<file path="config.mk">
export PLATFORM = asap7
export DESIGN_NAME = rgb2ycbcr_matrix
export DESIGN_NICKNAME = d
export VERILOG_FILES = /design/src/rtl/rgb2ycbcr_matrix_pkg.sv /design/src/rtl/rgb2ycbcr_matrix_delayline.sv /design/src/rtl/rgb2ycbcr_matrix.sv
export SDC_FILE = /design/constraint.sdc
export NUM_CORES = 1
export LEC_CHECK = 0
export BUFFER_PORTS_ARGS = -buffer_cell BUFx3_ASAP7_75t_R
export CAP_MARGIN = 10
export CORE_AREA = 1 1 28.4 28.6
export CORNER = BC
export DETAILED_ROUTE_END_ITERATION = 8
export DIE_AREA = 0 0 29.4 29.6
export HOLD_SLACK_MARGIN = 6.0
export PLACE_DENSITY = 0.68
export SYNTH_ARGS = -nofsm -noshare
export SYNTH_HDL_FRONTEND = slang
export SYNTH_HIERARCHICAL = 1
export SYNTH_MINIMUM_KEEP_SIZE = 0
export SYNTH_SLANG_ARGS = --single-unit
export TNS_END_PERCENT = 100
</file>
<file path="constraint.sdc">
# times in ps, capacitances in fF
create_clock -name clk -period 1330 [get_ports clk]
set_clock_uncertainty 10 [all_clocks]
set_input_delay 133 -clock clk [delete_from_list [all_inputs] [get_ports clk]]
set_output_delay 133 -clock clk [all_outputs]
set_load 2 [all_outputs]
</file>
<file path="src/rtl/rgb2ycbcr_matrix_pkg.sv">
// Shared BT.601 full-range coefficients (FRAC=10), pipeline widths and the output saturate helper.
package rgb2ycbcr_matrix_pkg;

  localparam int COEF_FRAC = 10;
  localparam int COEF_W    = 11;
  localparam int PROD_W    = 19;
  localparam int SUM_W     = 20;
  localparam int LATENCY   = 3;

  localparam logic signed [COEF_W-1:0] C_YR  = 11'sd306;
  localparam logic signed [COEF_W-1:0] C_YG  = 11'sd601;
  localparam logic signed [COEF_W-1:0] C_YB  = 11'sd117;
  localparam logic signed [COEF_W-1:0] C_CBR = -11'sd173;
  localparam logic signed [COEF_W-1:0] C_CBG = -11'sd339;
  localparam logic signed [COEF_W-1:0] C_CBB = 11'sd512;
  localparam logic signed [COEF_W-1:0] C_CRR = 11'sd512;
  localparam logic signed [COEF_W-1:0] C_CRG = -11'sd429;
  localparam logic signed [COEF_W-1:0] C_CRB = -11'sd83;

  // Row-major: Y, Cb, Cr rows, each ordered R, G, B.
  localparam logic signed [COEF_W-1:0] COEF [9] = '{
    C_YR,  C_YG,  C_YB,
    C_CBR, C_CBG, C_CBB,
    C_CRR, C_CRG, C_CRB
  };

  // Saturate an already-shifted sum to [0, 255].
  function automatic logic [7:0] clamp_u8(input logic signed [SUM_W-1:0] v);
    if (v[SUM_W-1])          return 8'd0;
    else if (|v[SUM_W-2:8])  return 8'd255;
    else                     return v[7:0];
  endfunction

endpackage

</file>
<file path="src/rtl/rgb2ycbcr_matrix_delayline.sv">
// Generic ce-qualified shift register; DELAY stages, each WIDTH bits, cleared by async reset.
module delayLine #(
  parameter int DELAY = 3,
  parameter int WIDTH = 3
) (
  input  logic             clk,
  input  logic             rst,
  input  logic             ce,
  input  logic [WIDTH-1:0] din,
  output logic [WIDTH-1:0] dout
);

  logic [WIDTH-1:0] stage_q [DELAY];
  logic [WIDTH-1:0] stage_d [DELAY];

  always_comb begin
    for (int i = 0; i < DELAY; i++) stage_d[i] = stage_q[i];
    if (ce) begin
      stage_d[0] = din;
      for (int i = 1; i < DELAY; i++) stage_d[i] = stage_q[i-1];
    end
  end

  always_ff @(posedge clk or posedge rst) begin
    if (rst) begin
      for (int i = 0; i < DELAY; i++) stage_q[i] <= '0;
    end else begin
      for (int i = 0; i < DELAY; i++) stage_q[i] <= stage_d[i];
    end
  end

  assign dout = stage_q[DELAY-1];

endmodule

</file>
<file path="src/rtl/rgb2ycbcr_matrix.sv">
// Pipelined BT.601 RGB->YCbCr matrix: multiply, sum, shift+clamp; 3 ce-cycles latency.
// Sync bits ride a matching delayLine; ce=0 freezes data and sync together.
module rgb2ycbcr_matrix
  import rgb2ycbcr_matrix_pkg::*;
#(
  parameter int WIDTH = 8,
  parameter int FRAC  = COEF_FRAC
) (
  input  logic             clk,
  input  logic             rst,
  input  logic             ce,
  input  logic [WIDTH-1:0] r_in,
  input  logic [WIDTH-1:0] g_in,
  input  logic [WIDTH-1:0] b_in,
  input  logic             de_in,
  input  logic             hs_in,
  input  logic             vs_in,
  output logic [WIDTH-1:0] y_out,
  output logic [WIDTH-1:0] cb_out,
  output logic [WIDTH-1:0] cr_out,
  output logic             de_out,
  output logic             hs_out,
  output logic             vs_out
);

  localparam logic signed [SUM_W-1:0] RND = SUM_W'(1) <<< (FRAC - 1);
  localparam logic signed [SUM_W-1:0] OFF = SUM_W'(128) <<< FRAC;

  function automatic logic signed [PROD_W-1:0] mul(input logic [WIDTH-1:0] x,
                                                   input logic signed [COEF_W-1:0] c);
    return $signed({{(PROD_W-WIDTH){1'b0}}, x}) * PROD_W'(c);
  endfunction

  logic [WIDTH-1:0]        px [3];
  logic signed [PROD_W-1:0] prod_d [9];
  logic signed [PROD_W-1:0] prod_q [9];
  logic signed [SUM_W-1:0]  sum_d  [3];
  logic signed [SUM_W-1:0]  sum_q  [3];
  logic signed [SUM_W-1:0]  sh     [3];
  logic [WIDTH-1:0]         y_d, cb_d, cr_d;
  logic [WIDTH-1:0]         y_q, cb_q, cr_q;

  always_comb begin
    px[0] = r_in;
    px[1] = g_in;
    px[2] = b_in;
    for (int i = 0; i < 9; i++) begin
      prod_d[i] = ce ? mul(px[i % 3], COEF[i]) : prod_q[i];
    end
  end

  // Chroma rows sum to zero, so the 128 offset is folded in before the shift.
  always_comb begin
    for (int k = 0; k < 3; k++) begin
      sum_d[k] = sum_q[k];
      if (ce) begin
        sum_d[k] = SUM_W'(prod_q[3*k]) + SUM_W'(prod_q[3*k+1]) + SUM_W'(prod_q[3*k+2]) + RND;
        if (k != 0) sum_d[k] = sum_d[k] + OFF;
      end
    end
  end

  always_comb begin
    for (int k = 0; k < 3; k++) sh[k] = sum_q[k] >>> FRAC;
    y_d  = y_q;
    cb_d = cb_q;
    cr_d = cr_q;
    if (ce) begin
      y_d  = WIDTH'(clamp_u8(sh[0]));
      cb_d = WIDTH'(clamp_u8(sh[1]));
      cr_d = WIDTH'(clamp_u8(sh[2]));
    end
  end

  always_ff @(posedge clk or posedge rst) begin
    if (rst) begin
      for (int i = 0; i < 9; i++) prod_q[i] <= '0;
      for (int k = 0; k < 3; k++) sum_q[k]  <= '0;
      y_q  <= '0;
      cb_q <= '0;
      cr_q <= '0;
    end else begin
      for (int i = 0; i < 9; i++) prod_q[i] <= prod_d[i];
      for (int k = 0; k < 3; k++) sum_q[k]  <= sum_d[k];
      y_q  <= y_d;
      cb_q <= cb_d;
      cr_q <= cr_d;
    end
  end

  assign y_out  = y_q;
  assign cb_out = cb_q;
  assign cr_out = cr_q;

  delayLine #(
    .DELAY (LATENCY),
    .WIDTH (3)
  ) u_sync_dly (
    .clk  (clk),
    .rst  (rst),
    .ce   (ce),
    .din  ({de_in, hs_in, vs_in}),
    .dout ({de_out, hs_out, vs_out})
  );

endmodule

</file>
==> flow_summary.json, run 1 <==
{
  "status": "finished with violations",
  "violations": "max-slew violations",
  "startpoint": "g_in[1]",
  "utilization_pct": 42.4,
  "synth_xor_area_share_pct": 19.7,
  "synth_cell_types": 48,
  "cts_buffer_depth": 2,
  "cts_tree": "done",
  "cts_buffers": 17,
  "grt_pass1_vias": 17600,
  "required_ps": 1362,
  "postCtsResizedCells": 0,
  "grt-busiest-layer": "M2",
  "ant_nets": 0,
  "drcViolationCount": 0,
  "synth_seq_cells": 183,
  "crit_type": "in -> reg",
  "critPathMaxFanout": 21,
  "fin_tns_setup_ps": 0,
  "synth_top_area_share_pct": 23.4,
  "r2r_slack_ps": 925,
  "path_clk_slew_ps": 12,
  "core_area_sq_um": 745,
  "grt_overflow": 0,
  "synth-simple-area-share_pct": 18.9,
  "relSlewSlack_pct": -7.66,
  "syn_inst": 2232,
  "clkSinkCount": 183,
  "hold_path.class": "reg -> reg",
  "num_io_pins": 57,
  "htreeDepth": 4,
  "die_area_sq_um": 870,
  "drtIter0Drc": 421,
  "peakVddDrop_uv": 4470,
  "synth_compound_area_share_pct": 17.8,
  "grt_max_degree": 114,
  "cts_root_buf": "BUFx8",
  "hold_viol": 0,
  "postCtsSetupRepairBufs": 0,
  "clk_latency_ps": 63,
  "max_freq_mhz": 1580,
  "rr_startpoint": "prod_q[28]",
  "yosysWarnings": 33,
  "grt_use_total_pct": 7.88,
  "cts_hold_buffers": 0,
  "whs_ps": 28.8,
  "grt_util_m3_pct": 16.4,
  "synth_ff_type": "DFFASRHQNx1",
  "diodes": 0,
  "drt-total-wl_microns": 5620,
  "r2r_cells": 13,
  "dp_slack_ps": 639,
  "hold_depth": 1,
  "initial_core_util_pct": 39.8,
  "ys_seq_area_share_pct": 23.4,
  "rr_endpoint": "sh[9]",
  "min_from": "y_out[1]",
  "synthArstFlopShare_pct": 100,
  "slew_viol_final": 60,
  "io_buffer_count": 56,
  "drtPass1Iterations": 4,
  "place_congestion": 0.585,
  "fp-row-count": 101,
  "grtUsagem4_pct": 1.51,
  "post-route-min-period_ps": 632,
  "grt_first_pass_wirelength_microns": 9010,
  "die_h_microns": 29.6,
  "critical_path_arrival_ps": 664,
  "post-route-worst-setup-slack_ps": 698,
  "synth_adder_area_share_pct": 13.6,
  "power_density_nw_per_um2": 7550,
  "p_leak_uw": 0.205,
  "maxCapViolCount": 0,
  "use_m2_pct": 19.1,
  "min_to": "y_out[1]",
  "rsz0062_at_grt": "false",
  "worst_setup_path_end_kind": "flip-flop",
  "setup_viol": 0,
  "avgSynthCellArea_sq_um": 0.133,
  "vias_per_cell": 7.29,
  "post-route-period-util_pct": 47.6,
  "synth_area_sq_um": 297,
  "die_x_microns": 29.4,
  "wire_per_inst_microns": 2.13,
  "vias": 19200,
  "area_growth_syn_to_layout_pct": 6.42,
  "yosysTopAreaCell": "DFFASRHQNx1",
  "finalNetCount": 2536,
  "synth_comb_area_leader": "XOR/XNOR gates",
  "cp-start-kind": "input pin",
  "hpwl_microns": 4450,
  "worst_slew_pin_slew_ps": 345,
  "synth_top_cells_by_area": "DFFASRHQNx1 23%, XNOR2x2 12%, FAx1 9.3%, XOR2x2 6.9%, OA21x2 5.6%",
  "layout-drive-gt1-share_pct": 40.2
}
==> placed cells by master (no fill, tap or decap), drive strengths merged, types with 14 or more instances in the layout <==
cell type  count
AND2         128
AND3          73
AO21         155
AO32          17
AOI21         43
BUF           82
DFFASRHQN    183
FA           135
INV          228
MAJ           98
NAND2        154
NOR2          94
OA21         163
OA211         27
OA22          14
OAI21         21
OR2           53
OR3           76
OR4           19
TIEHI        183
XNOR2        237
XOR2         127
==> worst max-delay path, stage by stage <==
cell     delay, ps
BUFx3           23
INVx1           58
FAx1            94
INVx1           44
FAx1            54
FAx1            52
XNOR2x2         27
XNOR2x2         33
MAJx2           25
MAJx2           20
MAJx2           20
MAJx2           20
MAJx2           20
XNOR2x2         20
AO21x1          13
==> sequential cells by signal (all words and copies together) (netlist names) <==
signal              count
sh                     29
y_out                   8
u_sync_dly/stage_q      6
u_sync_dly/dout         3
cr_out                  8
prod_q                121
cb_out                  8
==> logic make-up after synthesis <==
logic type                 Yosys count
adders and majority gates          233
buffers and inverters              341
other                                2
AOI/OAI and AO/OA                  486
xor gates and xnor gates           364
DFF                                183
and+or+nand+nor                    623
==> worst max-delay path by stage <==
stage / slack [ps] / end / cells after the start
after global routing: 685 / prod_q[92] / 15
after floorplan: 714 / prod_q[92] / 16
final: 698 / prod_q[92] / 15
after global placement: 645 / prod_q[92] / 15
after CTS: 699 / prod_q[92] / 15
after detailed placement: 639 / prod_q[92] / 15
==> cells in the mapped netlist (6+ instances only) <==
cell	n
OA31x2	9
AO221x1	8
OA21x2	163
AO32x1	17
AOI21x1	43
OR2x2	53
FAx1	135
NOR2x1	94
AOI22x1	6
NAND2x1	154
BUFx3	7
AO21x1	155
OR4x1	19
DFFASRHQNx1	183
OAI21x1	21
INVx1	211
AOI211x1	6
AND3x1	73
OA22x2	14
XNOR2x1	10
MAJx2	98
XNOR2x2	227
NOR3x1	9
AND2x2	126
OA211x2	27
BUFx2	108
OR3x1	76
AND4x1	9
XOR2x2	127
==> power breakdown <==
group          internal, uW  total [uW]  switching (uW)
Combinational          1010        1750             744
Clock                   140         233            92.5
Sequential              316         397            81.2
==> stage by stage <==
| step | cell area (sq um) | power, uW | cells |
|---|---|---|---|
| after floorplan | 305 | 2010 | 2413 |
| after global placement | 308 | 2130 | 2604 |
| after detailed placement | 308 | 2150 | 2605 |
| after CTS | 316 | 2390 | 2637 |
| after global routing | 316 | 2470 | 2637 |
| final | 316 | 2380 | 2637 |
==> cell type report <==
class	count	area, sq um
inverters	219	10.0
clock buffers	21	6.24
flip-flops and latches	183	69.4
well taps	253	7.38
tie cells	183	8.00
multi-input cells	1706	208
repair buffers	61	5.64
clock inverters	11	1.41
fillers	3525	429
==> layer usage <==
metal | part of all wire, % | vias up | routed length (microns)
M5 | 1.2 | 2 | 66
M2 | 40 | 11200 | 2240
M7 | 0.21 | - | 12
M6 | 0 | 2 | 0
M4 | 7.3 | 48 | 409
M3 | 52 | 811 | 2900
M1 | - | 7138 | -
(Power assumes the default switching activity.)
==> run 2: changes to the inputs <==
Clock period 1330 ps to 582 ps, I/O delays scaled along.
==> run 2 against run 1 <==
Effect of this change:
- the flow now finishes without violations
- register-to-register slack got worse by 740 ps
- setup slack got worse by 630 ps
- global-route usage rose by 0.089 points
- routed wire length rose by 1.0%
- critical path type unchanged
- largest power group unchanged
==> flow_summary.json, run 2 (same netlist as run 1, synthesis figures left out) <==
{
  "drtIter0Drc": 546,
  "grt_first_pass_wirelength_microns": 9140,
  "maxCapViolCount": 0,
  "crit_type": "in -> reg",
  "layout-drive-gt1-share_pct": 40.7,
  "slowest_stage": "FAx1",
  "cts_buffers": 17,
  "die_h_microns": 29.6,
  "fp-row-count": 101,
  "drtPass1Iterations": 4,
  "p_sw_uw": 2090,
  "use_m2_pct": 19.2,
  "postCtsSetupRepairBufs": 0,
  "crit_top_cell": "MAJx2",
  "post-route-min-period_ps": 511,
  "postCtsResizedCells": 0,
  "hold_path.class": "in -> async",
  "num_io_pins": 57,
  "hold_viol": 0,
  "die_x_microns": 29.4,
  "dp_cells": 2623,
  "routed-wl-m3_microns": 2980,
  "grt_pass1_vias": 17800,
  "core_area_sq_um": 745,
  "pwr-share-clk_pct": 9.7,
  "power.total_uw": 5450,
  "cts_hold_buffers": 4,
  "rsz0062_at_grt": "false",
  "path_buf_inv": 3,
  "required_ps": 614,
  "utilization_pct": 42.5,
  "multiInputGateArea_sq_um": 208,
  "wl_m4_microns": 418,
  "seqCellArea_sq_um": 69.4,
  "final.fill_count": 3527,
  "vias_per_cell": 7.36,
  "power_density_nw_per_um2": 17200,
  "relSlewSlack_pct": 33.1,
  "top_register": "prod_q",
  "worst_setup_path_end_kind": "flip-flop",
  "drcViolationCount": 0,
  "clk_latency_ps": 64,
  "grt_util_m3_pct": 16.9,
  "largest_reg_flops": 121,
  "die_area_sq_um": 870,
  "cts_tree": "done",
  "cts_buffer_depth": 2,
  "internal-power_uw": 3350,
  "setup_viol": 0,
  "diodes": 0,
  "initial_core_util_pct": 39.8,
  "path_clk_slew_ps": 10,
  "critPathMaxStageDelay_ps": 80,
  "whs_ps": 10.6,
  "max_freq_mhz": 1960,
  "final_common_cell": "XNOR2x2",
  "fin_tns_setup_ps": 0,
  "worstPathCellList": "BUFx3, INVx3, FAx1, INVx1, FAx1, FAx1, XNOR2x2, XNOR2x2, MAJx2, MAJx2, MAJx2, MAJx2, MAJx2, XNOR2x2, AO21x1",
  "worst_slew_pin_slew_ps": 214,
  "grtUsagem4_pct": 1.44,
  "finalNetCount": 2558,
  "grt_use_total_pct": 7.97,
  "grt_overflow": 0,
  "htreeDepth": 4,
  "grt_max_degree": 123,
  "critical_path_arrival_ps": 543,
  "cp-start-kind": "input pin",
  "p_leak_uw": 0.207,
  "layout_common_cells": "227 x XNOR2x2, 209 x INVx1, 183 x DFFASRHQNx1, 183 x TIEHIx1, 163 x OA21x2",
  "wire_per_inst_microns": 2.14,
  "place_congestion": 0.586,
  "hpwl_microns": 4510,
  "final_cells": 2658,
  "slew_viol_final": 0,
  "pwr-share-seq_pct": 16.7,
  "area_growth_syn_to_layout_pct": 6.86,
  "status": "finished, final reports clean",
  "p_sw_share_pct": 38.4,
  "critPathMaxFanout": 19,
  "post-route-period-util_pct": 87.9,
  "vias": 19600,
  "critPathTopFamily": "adder cells",
  "drt-total-wl_microns": 5680,
  "cts_root_buf": "BUFx8",
  "peakVddDrop_uv": 10800,
  "io_buffer_count": 56,
  "p_comb_share_pct": 73.6,
  "m2Wirelength_microns": 2200,
  "clkSinkCount": 183,
  "ant_nets": 0,
  "grt-busiest-layer": "M2"
}
[run 2: cell count changes in the layout (fill, tap and decap cells not counted)]
cell	before	now
INVx3	8	6
BUFx12	4	2
BUFx16f	17	16
BUFx8	1	5
CKINVDCx5p33	2	0
INVx4	2	3
BUFx2	0	4
BUFx3	58	75
BUFx6f	1	3
[run 2: layout make-up]
| type | count | share of cell area, % |
|---|---|---|
| Multi-Input combinational cell | 1706 | 65.5 |
| Sequential cell | 183 | 21.9 |
| Inverter | 219 | 3.16 |
| Tie cell | 183 | 2.52 |
| Timing Repair Buffer | 83 | 2.33 |
| Tap cell | 253 | 2.33 |
| Clock buffer | 23 | 2.04 |
| Clock inverter | 8 | 0.225 |
[run 2: tightest hold or removal path, stage by stage]
cell   delay, ps
BUFx2         11
BUFx3         13
INVx1         23
[run 2: final timing paths]
path	to	cells past startpoint	from	slack, ps
max	prod_q[92]	15	g_in[2]	71
min	u_sync_dly/dout[2]	3	rst	11
max reg2reg	sh[47]	12	prod_q[160]	184
min reg2reg	y_out[3]	1	y_out[3]	28
max in group asynchronous	prod_q[85]	4	rst	403
min in group clk	prod_q[114]	2	b_in[0]	12
[run 2: metal layers]
layer	vias to the layer above	part of all wire [%]
M6	0	0.21
M4	67	7.4
M2	11400	39
M5	2	1.3
M7	-	0
M3	946	52
M1	7183	-
[run 2: per-stage QoR]
step	setup WS [ps]	instance area [sq um]
detailed placement	15.9	310
global placement	18.6	310
global route	58.5	317
floorplan	41.1	305
CTS	75.8	317
finish	70.6	317
[run 2: power by group through the flow]
stage	Combinational, uW	Sequential, uW	Clock (uW)
global route	4170	922	547
detailed placement	4010	919	0
finish	4010	908	528
CTS	4010	909	534
floorplan	3720	878	0
global placement	3960	915	0
==> run 3: changes to the inputs <==
Settings changed: ABC_AREA from default to 1, CORE_AREA 1 1 28.4 28.6 to 1 1 28.2 28.4, DIE_AREA 0 0 29.4 29.6 to 0 0 29.2 29.4.
==> run 3 against run 2 <==
Effect of this change:
- synthesized area fell by 1.5%
- clock power is 5.1% lower
- cell area fell by 0.84%
- power grew 0.28%
- routed wire length fell by 3.4%
- register-to-register slack better by 27 ps
- sequential share of layout area rose by 0.19 points
- largest cell class unchanged
==> flow_summary.json, run 3 <==
{
  "hpwl_microns": 4530,
  "r2r_slack_ps": 211,
  "worst_setup_path_end_kind": "flip-flop",
  "rsz0062_at_grt": "false",
  "final_common_cell": "INVx1",
  "layout_common_cells": "345 x INVx1, 274 x NOR2x1, 257 x XOR2x2",
  "avgSynthCellArea_sq_um": 0.125,
  "cp-start-kind": "input pin",
  "grt_overflow": 0,
  "finalNetCount": 2688,
  "synth_seq_cells": 183,
  "synth_area_sq_um": 292,
  "power_density_nw_per_um2": 17400,
  "synth_most_common_cell": "INVx1",
  "critPathMaxFanout": 17,
  "grt_use_total_pct": 7.91,
  "wire_per_inst_microns": 1.97,
  "peakVddDrop_uv": 10800,
  "layout-drive-gt1-share_pct": 28.0,
  "synth_ff_type": "DFFASRHQNx1",
  "worst_slew_pin_slew_ps": 275,
  "ant_nets": 0,
  "postCtsResizedCells": 0,
  "maxCapViolCount": 0,
  "slew_viol_final": 0,
  "final.fill_count": 3589,
  "vias": 18800,
  "fin_tns_setup_ps": 0,
  "cts_buffers": 17,
  "htreeDepth": 4,
  "status": "finished, final reports clean",
  "postCtsSetupRepairBufs": 0,
  "largest_reg_flops": 121,
  "core_area_sq_um": 741,
  "die_x_microns": 29.2,
  "drt-total-wl_microns": 5490,
  "synthArstFlopShare_pct": 100,
  "cts_buffer_depth": 2,
  "relSlewSlack_pct": 14.1,
  "final_area_sq_um": 314,
  "routed-wl-m3_microns": 2870,
  "grt_first_pass_wirelength_microns": 8940,
  "path_clk_slew_ps": 11,
  "initial_core_util_pct": 39.4,
  "drcViolationCount": 0,
  "ys_seq_area_share_pct": 23.7,
  "dp_slack_ps": 2.12,
  "area_growth_syn_to_layout_pct": 7.62,
  "hold_viol": 0,
  "cts_tree": "done",
  "critical_path_arrival_ps": 560,
  "wl_m4_microns": 442,
  "m2Wirelength_microns": 2090,
  "synth_top_area_share_pct": 23.7,
  "post-route-min-period_ps": 529,
  "placed_area_sq_um": 307,
  "cts_root_buf": "BUFx8",
  "die_h_microns": 29.4,
  "required_ps": 613,
  "grt_max_degree": 120,
  "die_area_sq_um": 858,
  "synth_cell_types": 43,
  "yosysWarnings": 33,
  "num_io_pins": 57,
  "drtPass1Iterations": 4,
  "synth_top_cells_by_area": "DFFASRHQNx1 24%, XOR2x2 14%, FAx1 9.4%, NOR2x1 8.2%, AO21x1 7.0%",
  "max_freq_mhz": 1890,
  "fp-row-count": 101,
  "whs_ps": 9.47,
  "drtIter0Drc": 399,
  "hold_path.class": "in -> reg",
  "setup_viol": 0,
  "clk_latency_ps": 62,
  "p_leak_uw": 0.195,
  "yosysTopAreaCell": "DFFASRHQNx1",
  "io_buffer_count": 56,
  "post-route-worst-setup-slack_ps": 52.9,
  "cts_hold_buffers": 7,
  "diodes": 0,
  "synthTopCellsByCount": "347 x INVx1, 274 x NOR2x1, 257 x XOR2x2, 234 x AO21x1, 189 x AND2x2",
  "clkSinkCount": 183,
  "syn_inst": 2330,
  "top_register": "prod_q",
  "vias_per_cell": 6.74,
  "post-route-period-util_pct": 90.9,
  "place_congestion": 0.584,
  "grt_pass1_vias": 17800,
  "utilization_pct": 42.4,
  "crit_type": "in -> reg"
}
[run 3: cell types whose count changed after synthesis, moves of 28 or more]
cell	change
XOR2x2	+130
OAI21x1	+46
BUFx2	-37
INVx1	+136
OR3x1	-75
XNOR2x2	-168
AO21x1	+79
MAJx2	-83
OA21x2	-122
AOI21x1	+41
NOR2x1	+180
AND2x2	+63
OR2x2	-28
[run 3: area by class of cell]
type / instances / area [sq um] / share of cell area [%]
multi-input combinational: 1714 / 201 / 63.9
sequential: 183 / 69.4 / 22.1
inverter: 351 / 15.5 / 4.92
tie: 183 / 8.00 / 2.55
tap: 253 / 7.38 / 2.35
timing repair buffer: 73 / 6.49 / 2.06
clock buffer: 20 / 5.89 / 1.87
clock inverter: 9 / 0.802 / 0.255
[run 3: cells by family after synthesis]
logic type | count (synthesis) | synth area share [%]
and+or+nand+nor | 748 | 23.2
AOI/OAI and AO/OA | 494 | 17.8
buffers and inverters | 431 | 7.42
xor gates and xnor gates | 322 | 17.7
DFF | 183 | 23.7
adders and majority gates | 150 | 10.1
other | 2 | 0.0299
[run 3: worst max-delay path: stages]
cell and delay [ps]:
BUFx3 22, INVx1 42, FAx1 87, INVx1 45
FAx1 53, FAx1 60, XOR2x2 33, XOR2x2 25
XOR2x2 24, AO21x1 20, AO21x1 18, AOI211x1 14
OAI22x1 13, XOR2x2 25, AO21x1 12
[run 3: worst paths after layout]
check / startpoint / end / cells past startpoint
worst max-delay path: g_in[1] / prod_q[92] / 15
worst max register to register: prod_q[28] / sh[9] / 17
worst min-delay path: r_in[7] / prod_q[54] / 2
worst min register to register: sh[29] / sh[29] / 1
min in group asynchronous: rst / u_sync_dly/dout[0] / 3
max in group asynchronous: rst / prod_q[134] / 4
[run 3: stage by stage]
step	std cells	total power (uW)
after floorplan	2511	4620
after global placement	2750	4920
after detailed placement	2750	4980
after CTS	2786	5480
after global routing	2786	5690
final	2786	5460
[run 3: metal layers]
| metal | share of wire [%] | track usage [%] |
|---|---|---|
| M2 | 38 | 18.4 |
| M3 | 52 | 16.8 |
| M4 | 8.1 | 1.90 |
| M5 | 1.4 | 1.21 |
| M6 | 0 | 0 |
| M7 | 0 | 0 |
[run 3: where the power goes]
group          internal (uW)  switching, uW  total, uW
Clock                    299            202        501
Combinational           2140           1920       4060
Sequential               719            181        900
